<file path="src/rtl/edge_frame_writer_if.sv">
// Stream-in / frame-buffer-write bundle for edge_frame_writer.
// The master drives the pixel stream and write-ready; the slave is the writer block.
interface edge_frame_writer_if #(
  parameter int unsigned ADDR_W = 19
);
  logic              sof;
  logic [3:0]        pix_in;
  logic              pix_valid;
  logic              wr_ready;
  logic              wr_en;
  logic [ADDR_W-1:0] wr_addr;
  logic [3:0]        wr_data;
  logic              frame_done;
  logic              busy;
  logic              overflow;

  modport master (
    output sof, pix_in, pix_valid, wr_ready,
    input  wr_en, wr_addr, wr_data, frame_done, busy, overflow
  );

  modport slave (
    input  sof, pix_in, pix_valid, wr_ready,
    output wr_en, wr_addr, wr_data, frame_done, busy, overflow
  );
endinterface

</file>
<file path="src/rtl/edge_frame_writer.sv">
// Realigns the 5x5 edge-filter output stream to raster coordinates, masks the 2-pixel
// border and writes one nibble per pixel through a small FIFO, then self-writes the tail.
module edge_frame_writer #(
  parameter int unsigned IMG_W      = 640,
  parameter int unsigned IMG_H      = 480,
  parameter int unsigned FIFO_DEPTH = 8,
  parameter int unsigned ADDR_W     = $clog2(IMG_W * IMG_H)
) (
  input logic                clk,
  input logic                rst_n,
  edge_frame_writer_if.slave bus
);

  localparam int unsigned OFFSET = 2 * IMG_W + 2;
  localparam int unsigned TOTAL  = IMG_W * IMG_H;
  localparam int unsigned PTR_W  = $clog2(FIFO_DEPTH);
  localparam int unsigned CNT_W  = PTR_W + 1;
  localparam int unsigned CX_W   = $clog2(IMG_W);
  localparam int unsigned CY_W   = $clog2(IMG_H);
  localparam int unsigned FL_W   = $clog2(OFFSET + 1);

  typedef enum logic [2:0] {
    StIdle,
    StPrime,
    StStream,
    StFlush,
    StDone
  } state_e;

  state_e            state_q, state_d;
  logic [ADDR_W-1:0] in_cnt_q, in_cnt_d;
  logic [CX_W-1:0]   cx_q, cx_d;
  logic [CY_W-1:0]   cy_q, cy_d;
  logic              push_q, push_d;
  logic [3:0]        push_data_q, push_data_d;
  logic [PTR_W-1:0]  wr_ptr_q, wr_ptr_d;
  logic [PTR_W-1:0]  rd_ptr_q, rd_ptr_d;
  logic [CNT_W-1:0]  count_q, count_d;
  logic [ADDR_W-1:0] wr_addr_q, wr_addr_d;
  logic [FL_W-1:0]   flush_cnt_q, flush_cnt_d;
  logic              frame_done_q, frame_done_d;
  logic              busy_q, busy_d;
  logic              overflow_q, overflow_d;
  logic [3:0]        mem_q [FIFO_DEPTH];

  logic accept;
  logic fifo_empty;
  logic fifo_full;
  logic flush_wr;
  logic wr_en;
  logic handshake;
  logic pop;
  logic push_en;
  logic in_bounds;

  assign accept     = bus.pix_valid &&
                      (bus.sof || state_q == StPrime || state_q == StStream);
  assign fifo_empty = (count_q == '0);
  assign fifo_full  = (count_q == CNT_W'(FIFO_DEPTH));
  // The push stage counts as occupancy so tail writes never overtake the last sample.
  assign flush_wr   = (state_q == StFlush) && fifo_empty && !push_q &&
                      (flush_cnt_q < FL_W'(OFFSET));
  assign wr_en      = !fifo_empty || flush_wr;
  assign handshake  = wr_en && bus.wr_ready;
  assign pop        = handshake && !fifo_empty;
  assign push_en    = push_q && (!fifo_full || pop);
  assign in_bounds  = (cx_q >= CX_W'(2)) && (cx_q <= CX_W'(IMG_W - 3)) &&
                      (cy_q >= CY_W'(2)) && (cy_q <= CY_W'(IMG_H - 3));

  always_comb begin
    state_d      = state_q;
    in_cnt_d     = in_cnt_q;
    cx_d         = cx_q;
    cy_d         = cy_q;
    push_d       = 1'b0;
    push_data_d  = push_data_q;
    wr_ptr_d     = wr_ptr_q;
    rd_ptr_d     = rd_ptr_q;
    count_d      = count_q;
    wr_addr_d    = wr_addr_q;
    flush_cnt_d  = flush_cnt_q;
    frame_done_d = 1'b0;
    busy_d       = busy_q;
    overflow_d   = overflow_q;

    if (bus.sof) begin
      // Restart wins over everything, including a handshake or push in this cycle.
      state_d     = StPrime;
      in_cnt_d    = accept ? ADDR_W'(1) : '0;
      cx_d        = '0;
      cy_d        = '0;
      wr_ptr_d    = '0;
      rd_ptr_d    = '0;
      count_d     = '0;
      wr_addr_d   = '0;
      flush_cnt_d = '0;
      busy_d      = 1'b1;
      overflow_d  = 1'b0;
    end else begin
      if (push_en) wr_ptr_d = wr_ptr_q + PTR_W'(1);
      if (pop)     rd_ptr_d = rd_ptr_q + PTR_W'(1);
      case ({push_en, pop})
        2'b10:   count_d = count_q + CNT_W'(1);
        2'b01:   count_d = count_q - CNT_W'(1);
        default: count_d = count_q;
      endcase
      if (push_q && !push_en) overflow_d = 1'b1;
      if (handshake)             wr_addr_d   = wr_addr_q + ADDR_W'(1);
      if (handshake && flush_wr) flush_cnt_d = flush_cnt_q + FL_W'(1);

      case (state_q)
        StPrime: begin
          if (accept) begin
            in_cnt_d = in_cnt_q + ADDR_W'(1);
            if (in_cnt_q == ADDR_W'(OFFSET - 1)) state_d = StStream;
          end
        end
        StStream: begin
          if (accept) begin
            in_cnt_d    = in_cnt_q + ADDR_W'(1);
            push_d      = 1'b1;
            push_data_d = in_bounds ? bus.pix_in : 4'h0;
            if (cx_q == CX_W'(IMG_W - 1)) begin
              cx_d = '0;
              cy_d = cy_q + CY_W'(1);
            end else begin
              cx_d = cx_q + CX_W'(1);
            end
            if (in_cnt_q == ADDR_W'(TOTAL - 1)) state_d = StFlush;
          end
        end
        StFlush: begin
          if (handshake && flush_wr && (flush_cnt_q == FL_W'(OFFSET - 1))) begin
            state_d      = StDone;
            frame_done_d = 1'b1;
            busy_d       = 1'b0;
          end
        end
        StDone: begin
          state_d = StIdle;
        end
        default: begin
          state_d = StIdle;
        end
      endcase
    end
  end

  always_ff @(posedge clk or negedge rst_n) begin
    if (!rst_n) begin
      state_q      <= StIdle;
      in_cnt_q     <= '0;
      cx_q         <= '0;
      cy_q         <= '0;
      push_q       <= 1'b0;
      push_data_q  <= 4'h0;
      wr_ptr_q     <= '0;
      rd_ptr_q     <= '0;
      count_q      <= '0;
      wr_addr_q    <= '0;
      flush_cnt_q  <= '0;
      frame_done_q <= 1'b0;
      busy_q       <= 1'b0;
      overflow_q   <= 1'b0;
    end else begin
      state_q      <= state_d;
      in_cnt_q     <= in_cnt_d;
      cx_q         <= cx_d;
      cy_q         <= cy_d;
      push_q       <= push_d;
      push_data_q  <= push_data_d;
      wr_ptr_q     <= wr_ptr_d;
      rd_ptr_q     <= rd_ptr_d;
      count_q      <= count_d;
      wr_addr_q    <= wr_addr_d;
      flush_cnt_q  <= flush_cnt_d;
      frame_done_q <= frame_done_d;
      busy_q       <= busy_d;
      overflow_q   <= overflow_d;
    end
  end

  // Storage needs no reset; occupancy is tracked by count_q.
  always_ff @(posedge clk) begin
    if (push_en) mem_q[wr_ptr_q] <= push_data_q;
  end

  assign bus.wr_en      = wr_en;
  assign bus.wr_addr    = wr_addr_q;
  assign bus.wr_data    = fifo_empty ? 4'h0 : mem_q[rd_ptr_q];
  assign bus.frame_done = frame_done_q;
  assign bus.busy       = busy_q;
  assign bus.overflow   = overflow_q;

endmodule

</file>
<file path="src/flat_wrapper.sv">
// flat-port wrapper written by rule: the top's interface ports become plain ports
module edge_frame_writer_flat 
#(
  parameter int unsigned IMG_W      = 640,
  parameter int unsigned IMG_H      = 480,
  parameter int unsigned FIFO_DEPTH = 8,
  parameter int unsigned ADDR_W     = $clog2(IMG_W * IMG_H)
)
  (clk, rst_n, bus_sof, bus_pix_in, bus_pix_valid, bus_wr_ready, bus_wr_en, bus_wr_addr, bus_wr_data, bus_frame_done, bus_busy, bus_overflow);
  edge_frame_writer_if #(.ADDR_W(ADDR_W)) bus_i ();
  input logic clk;
  input logic rst_n;
  input wire logic [$bits(bus_i.sof)-1:0] bus_sof;
  input wire logic [$bits(bus_i.pix_in)-1:0] bus_pix_in;
  input wire logic [$bits(bus_i.pix_valid)-1:0] bus_pix_valid;
  input wire logic [$bits(bus_i.wr_ready)-1:0] bus_wr_ready;
  output wire logic [$bits(bus_i.wr_en)-1:0] bus_wr_en;
  output wire logic [$bits(bus_i.wr_addr)-1:0] bus_wr_addr;
  output wire logic [$bits(bus_i.wr_data)-1:0] bus_wr_data;
  output wire logic [$bits(bus_i.frame_done)-1:0] bus_frame_done;
  output wire logic [$bits(bus_i.busy)-1:0] bus_busy;
  output wire logic [$bits(bus_i.overflow)-1:0] bus_overflow;
  assign bus_i.sof = bus_sof;
  assign bus_i.pix_in = bus_pix_in;
  assign bus_i.pix_valid = bus_pix_valid;
  assign bus_i.wr_ready = bus_wr_ready;
  assign bus_wr_en = bus_i.wr_en;
  assign bus_wr_addr = bus_i.wr_addr;
  assign bus_wr_data = bus_i.wr_data;
  assign bus_frame_done = bus_i.frame_done;
  assign bus_busy = bus_i.busy;
  assign bus_overflow = bus_i.overflow;
  edge_frame_writer #(.IMG_W(IMG_W), .IMG_H(IMG_H), .FIFO_DEPTH(FIFO_DEPTH), .ADDR_W(ADDR_W)) u_core (.clk(clk), .rst_n(rst_n), .bus(bus_i));
endmodule
</file>
<file path="config.mk">
export PLATFORM = ihp-sg13g2
export DESIGN_NAME = edge_frame_writer_flat
export DESIGN_NICKNAME = d
export VERILOG_FILES = /design/src/rtl/edge_frame_writer_if.sv /design/src/rtl/edge_frame_writer.sv /design/src/flat_wrapper.sv
export SDC_FILE = /design/constraint.sdc
export NUM_CORES = 1
export LEC_CHECK = 0
export BUFFER_PORTS_ARGS = -buffer_cell sg13g2_buf_1
export CORE_MARGIN = 35
export CORE_UTILIZATION = 65
export DETAILED_ROUTE_END_ITERATION = 10
export GPL_TIMING_DRIVEN = 0
export PLACE_DENSITY = 0.95
export SKIP_LAST_GASP = 1
export SLEW_MARGIN = 20
export SYNTH_ARGS = -nofsm -noshare
export SYNTH_HDL_FRONTEND = slang
export SYNTH_SLANG_ARGS = --single-unit
</file>
<file path="constraint.sdc">
create_clock -name clk -period 3.1 [get_ports clk]
set_input_delay 0.31 -clock clk [delete_from_list [all_inputs] [get_ports clk]]
set_output_delay 0.31 -clock clk [all_outputs]
set_load 0.02 [all_outputs]
</file>
==> run_results.csv, run 1 <==
group,metric,value,unit
outcome,status,"complete, but fails checks",
outcome,violations,"max-fanout violations",
logic_synthesis,synthFlopType,"dfrbpq_1",
cts,htreeDepth,5,
global_routing,antenna_found_initial,0,
die,rows,34,
cts,cts_tree,"done",
die,fp.dieH,205,um
routing,wl_per_cell,30.5,um
finish,instances_no_fill,831,
flow_run,cap_violations,0,
critical_path,cp_max_fo,8,
finish,multi_input_area,0.00538,sq mm
power,p_leak,335,nW
power,p_per_area,261,mW/mm^2
timing,drv_fanout,1,
logic_synthesis,yosys.area_share.simple,23.4,%
timing,grt_setup_unrepaired,"no",
cts,clock_path_buffers,3,
placement,dp.cells,775,
logic_synthesis,synth-seq-cells,121,
critical_path,end_kind,"primary output",
critical_path,arrival,1.74,ns
routing,drtIter0Drc,461,
routing,drc_errors,0,
timing,fmax,488,MHz
cts,cts_resized,0,
die,fp.dieW,205,um
finish,drive_gt1_share,7.58,%
logic_synthesis,syn_area,0.0118,sq mm
logic_synthesis,syn_inst,668,
die,design.core.area,0.0173,sq mm
timing,fin_worst_skew,0.00720,ns
finish,ff_latch_area,0.00593,sq mm
die,die-area,0.0420,sq mm
timing,finalCriticalPeriod,2.05,ns
finish,layout_commonest_cell,"dfrbpq_1",
logic_synthesis,synth_area_per_cell,17.7,sq um
logic_synthesis,netlist-cell-type-count,34,
logic_synthesis,synth_compound_area_share,6.40,%
finish,nets,835,
placement,place_hpwl,17600,um
critical_path,reg2reg_slack,1.34,ns
finish,nFillCells,598,
timing,hold_violations,0,
cts,clk_pin_slew,0.04,ns
routing,drtPass1Iterations,5,
logic_synthesis,ys_seq_area_share,50.2,%
logic_synthesis,synthMuxAreaShare,12.3,%
global_routing,grt_pass1_vias,5654,
timing,slew_violations,0,
die,ios,36,
logic_synthesis,synth-xor-area-share,3.44,%
logic_synthesis,synth_comb_area_leader,"simple AND/OR/NAND/NOR gates",
finish,area_growth,14.1,%
finish,layout_common_cells,"121 x dfrbpq_1, 116 x buf_1, 83 x nor2_1, 63 x mux2_1, 42 x o21ai_1",
timing,tightest_slew,0.422,ns
finish,antennaDiodeCount,0,
routing,postRouteWirelength,25300,um
placement,io_buffers,33,
critical_path,startpoint_type,"register",
routing,ant_nets,0,
global_routing,grt_max_degree,17,
cts,cts_buffers,49,
hold_path,hp-class,"input port to register",
placement,gp_congestion,0.499,
routing,vias_per_cell,6.96,
cts,cts_sinks,121,
routing,num_vias,5783,
cts,ctsHoldBuffers,0,
timing,setup_viol,0,
die,taps,0,
cts,clock_latency,0.43,ns
cts,root_buffer,"buf_4",
global_routing,grt_usage,7.98,%
cts,cts_setup_buffers,0,
critical_path,critical_path_class,"register to primary output",
critical_path,required,2.79,ns
global_routing,grt_pass1_wl,39500,um
timing,fin_tns_setup,0,ns
timing,relSlewSlack,83.2,%
global_routing,grt_overflow_total,0,
die,start_util,68.4,%
logic_synthesis,yosysWarningCount,1,
timing,post-route-period-util,66.1,%
power,peakVddDrop,0.00352,V
-- Yosys cell counts (13+ instances only) --
cell      instances  share of area [%]
xnor2_1          14                1.7
a21oi_1          23                1.8
xor2_1           14                1.7
nand2_1          29                1.8
mux2_1           63                9.7
inv_1            23                1.1
nor4_1           13                1.2
nor3_1           15                1.2
nor2_1           83                5.1
buf_1            40                2.5
or3_1            13                1.4
nor2b_1          35                2.7
dfrbpq_1        121                 50
o21ai_1          42                3.2
nand3_1          24                1.8
nand4_1          17                1.6
and2_1           23                1.8
-- per-layer routing --
layer / vias to the layer above / wire length [um] / GRT usage (%)
Metal5: - / 1 / 0
Metal4: 2 / 2480 / 0.969
Metal3: 363 / 10100 / 11.3
Metal2: 2709 / 12700 / 20.8
Metal1: 2709 / - / -
-- area by class of cell --
cell class | count | area share, %
clock inverter | 7 | 0.282
timing repair buffer | 76 | 4.09
multi-input combinational | 475 | 39.9
buffer | 48 | 2.81
inverter | 23 | 0.928
clock buffer | 49 | 6.35
sequential | 121 | 43.9
tie | 32 | 1.72
-- cell families (layout without fill, tap and decap cells) --
| group | Yosys count | count (layout) |
|---|---|---|
| other | 1 | 32 |
| DFF | 121 | 121 |
| AOI/OAI and AO/OA | 78 | 78 |
| xor gates and xnor gates | 28 | 28 |
| muxes | 71 | 71 |
| and+or+nand+nor | 298 | 298 |
| buffers and inverters | 71 | 203 |
-- power breakdown --
part / total, mW / switching, mW / internal, mW
sequential: 2.14 / 0.0109 / 2.13
clock: 1.24 / 0.470 / 0.772
combinational: 0.142 / 0.0962 / 0.0457
total: 3.52 / 0.577 / 2.94
-- registers in the layout (all words and copies together) (netlist names) --
signal                 count
u_core.mem_q              32
u_core.bus.wr_addr        19
u_core.in_cnt_q           19
u_core.flush_cnt_q        11
u_core.cx_q               10
u_core.cy_q                9
u_core.count_q             4
u_core.push_data_q         4
u_core.rd_ptr_q            3
u_core.state_q             3
u_core.wr_ptr_q            3
u_core.bus.busy            1
u_core.bus.frame_done      1
u_core.bus.overflow        1
u_core.push_q              1
-- final timing paths --
kind | start | endpoint | cells past startpoint
max | u_core.rd_ptr_q[2] | bus_wr_data[3] | 6
min | bus_pix_in[3] | u_core.push_data_q[3] | 2
max reg2reg | u_core.count_q[2] | u_core.bus.wr_addr[2] | 10
min reg2reg | u_core.bus.busy | u_core.bus.busy | 1
max in group asynchronous | rst_n | u_core.bus.busy | 5
min in group asynchronous | rst_n | u_core.flush_cnt_q[10] | 3
-- worst max-delay path, cell delays in order, from the launching register on --
cell,delay (ns)
dfrbpq_1,0.18
buf_1,0.11
buf_1,0.36
mux4_1,0.28
nand2b_1,0.10
a21oi_1,0.12
buf_1,0.16
-- through the flow --
stage / cell area, sq um / hold WS [ns] / power (mW) / setup slack [ns] / utilization, %
floorplan: 12000 / 0.299 / 2.24 / 1.76 / -
global placement: 12300 / 0.298 / 2.28 / 0.478 / 71.1
detailed placement: 12600 / 0.301 / 2.29 / 1.35 / 72.9
CTS: 13500 / 0.0461 / 3.51 / 1.06 / 78.1
global route: 13500 / 0.0342 / 3.60 / 0.942 / 78.1
finish: 13500 / 0.0620 / 3.52 / 1.05 / 78.1
Power figures use the tool's default switching activity.
==> run 2, diff against run 1 <==
--- a/config.mk
+++ b/config.mk
@@ -7,10 +7,10 @@
 export LEC_CHECK = 0
 export BUFFER_PORTS_ARGS = -buffer_cell sg13g2_buf_1
 export CORE_MARGIN = 35
-export CORE_UTILIZATION = 65
+export CORE_UTILIZATION = 61
 export DETAILED_ROUTE_END_ITERATION = 10
 export GPL_TIMING_DRIVEN = 0
-export PLACE_DENSITY = 0.95
+export PLACE_DENSITY = 0.93
 export SKIP_LAST_GASP = 1
 export SLEW_MARGIN = 20
 export SYNTH_ARGS = -nofsm -noshare
==> constraint.sdc (replaced) <==
create_clock -name clk -period 2 [get_ports clk]
set_input_delay 0.2 -clock clk [delete_from_list [all_inputs] [get_ports clk]]
set_output_delay 0.2 -clock clk [all_outputs]
set_load 0.02 [all_outputs]
==> run_results.csv, run 2 (synthesis gave the netlist of run 1 again) <==
group,metric,value,unit
cts,cts_sinks,121,
timing,slew_violations,0,
critical_path,critPathMostFrequentCell,"buf_1",
critical_path,crit_chain,"buf_4 > nor4_2 > buf_2 > buf_1 > nor2b_1 > buf_1 > buf_1 > buf_1 > o21ai_1 > mux2_1",
cts,clock_path_buffers,3,
hold_path,hp-class,"input port to register",
power,p_int,5.75,mW
power,peakVddDrop,0.00582,V
global_routing,grt_pass1_wl,42400,um
routing,dr_wl_metal3,10300,um
global_routing,antenna_found_initial,0,
power,p_leak,418,nW
routing,ant_nets,0,
timing,fin_tns_setup,0,ns
flow_run,cap_violations,0,
placement,dp.cells,777,
timing,setup_viol,0,
routing,postRouteWirelength,27700,um
outcome,status,"complete, but fails checks",
cts,htreeDepth,5,
routing,dr_wl_metal4,3220,um
finish,fin_util,75.0,%
routing,drtIter0Drc,628,
placement,gp_congestion,0.495,
cts,cts_setup_buffers,0,
die,design.core.area,0.0189,sq mm
routing,num_vias,6072,
finish,instances_no_fill,833,
timing,fin_worst_skew,0.00894,ns
finish,area_growth,19.8,%
critical_path,cpPeakStageDelay,0.22,ns
finish,antennaDiodeCount,0,
power,power_switching,1.16,mW
finish,drive_gt1_share,7.68,%
finish,layout_commonest_cell,"dfrbpq_1",
die,ios,36,
critical_path,end_kind,"register",
critical_path,startpoint_type,"register",
placement,io_buffers,33,
die,fp.dieW,209,um
die,rows,36,
timing,relSlewSlack,81.6,%
routing,wl_per_cell,33.2,um
critical_path,reg2reg_slack,0.12,ns
power,p_per_area,489,mW/mm^2
timing,whs,0.0194,ns
routing,wl_metal2,14000,um
global_routing,grt_overflow_total,0,
power,clkPwrFrac,48.7,%
timing,tightest_slew,0.461,ns
global_routing,grt_max_degree,17,
die,die-area,0.0438,sq mm
die,fp.dieH,209,um
power,swShare,16.8,%
timing,post-route-period-util,93.9,%
critical_path,required,2.24,ns
cts,cts_tree,"done",
finish,largest_register_ffs,32,
critical_path,cp_max_fo,8,
critical_path,arrival,2.12,ns
global_routing,grt_pass1_vias,5776,
die,start_util,62.6,%
timing,fmax,533,MHz
cts,cts_buffers,49,
timing,hold_violations,0,
power,p_seq_share,48.0,%
power,power,6.92,mW
global_routing,grt_usage,8.21,%
timing,drv_fanout,1,
cts,root_buffer,"buf_8",
critical_path,cp_slowest_cell,"nor4_2",
cts,clk_pin_slew,0.02,ns
routing,drc_errors,0,
die,taps,0,
power,combPwrFrac,3.3,%
cts,clock_latency,0.37,ns
finish,nets,837,
finish,top_register,"u_core.mem_q",
routing,vias_per_cell,7.29,
timing,grt_setup_unrepaired,"no",
routing,drtPass1Iterations,5,
placement,place_hpwl,17300,um
critical_path,critical_path_class,"register to register",
finish,layout_common_cells,"121 x dfrbpq_1, 117 x buf_1, 83 x nor2_1, 63 x mux2_1, 42 x o21ai_1",
timing,finalCriticalPeriod,1.88,ns
outcome,violations,"max-fanout violations",
-- run 2: critical path, delay by kind of cell, from the launching register on --
family,cells,cell delay (ns)
multiplexers,1,0.20
AND/OR/NAND/NOR,2,0.32
AO/OA/AOI/OAI,1,0.17
buffers and inverters,6,0.89
flip-flops,1,0.17
-- run 2: final timing paths --
kind / from / end / cells after the start
worst min-delay path: bus_pix_in[1] / u_core.push_data_q[1] / 2
max in group asynchronous: rst_n / u_core.cy_q[7] / 4
worst max-delay path: u_core.count_q[2] / u_core.bus.wr_addr[15] / 10
worst min register to register: u_core.bus.busy / u_core.bus.busy / 1
worst max register to register: u_core.count_q[2] / u_core.bus.wr_addr[15] / 10
min in group asynchronous: rst_n / u_core.in_cnt_q[15] / 3
-- run 2: per-layer routing --
layer / part of all wire, % / vias up / track usage [%]
Metal5: 0.40 / - / 0
Metal4: 12 / 18 / 1.13
Metal3: 37 / 471 / 10.6
Metal2: 51 / 2868 / 22.6
Metal1: - / 2715 / -
-- run 2: final cells by class --
cell class | instances | area (sq um)
Buffer | 48 | 379
Clock buffer | 49 | 1500
Clock inverter | 7 | 38.1
Fill cell | 669 | 4720
Inverter | 23 | 125
Multi-Input combinational cell | 475 | 5380
Sequential cell | 121 | 5930
Tie cell | 32 | 232
Timing Repair Buffer | 78 | 568
-- run 2: stage by stage --
step	setup slack [ns]	cell area, sq um
2_1_floorplan	0.749	12000
3_3_place_gp	-0.508	12300
3_5_place_dp	0.289	12600
4_1_cts	0.0379	14200
5_1_grt	0.0187	14200
6_report	0.122	14200
-- run 2: what timing repair did --
action / CTS / global route
gates resized for setup: 0 / 1
setup endpoints to repair: 0 / 2
hold buffers: 0 / 0
-- run 2: power groups by stage --
stage	Sequential [mW]	Combinational (mW)	Clock [mW]
floorplan	3.35	0.122	0
global placement	3.36	0.178	0
detailed placement	3.35	0.208	0
CTS	3.32	0.220	3.35
global route	3.32	0.242	3.49
finish	3.32	0.226	3.37
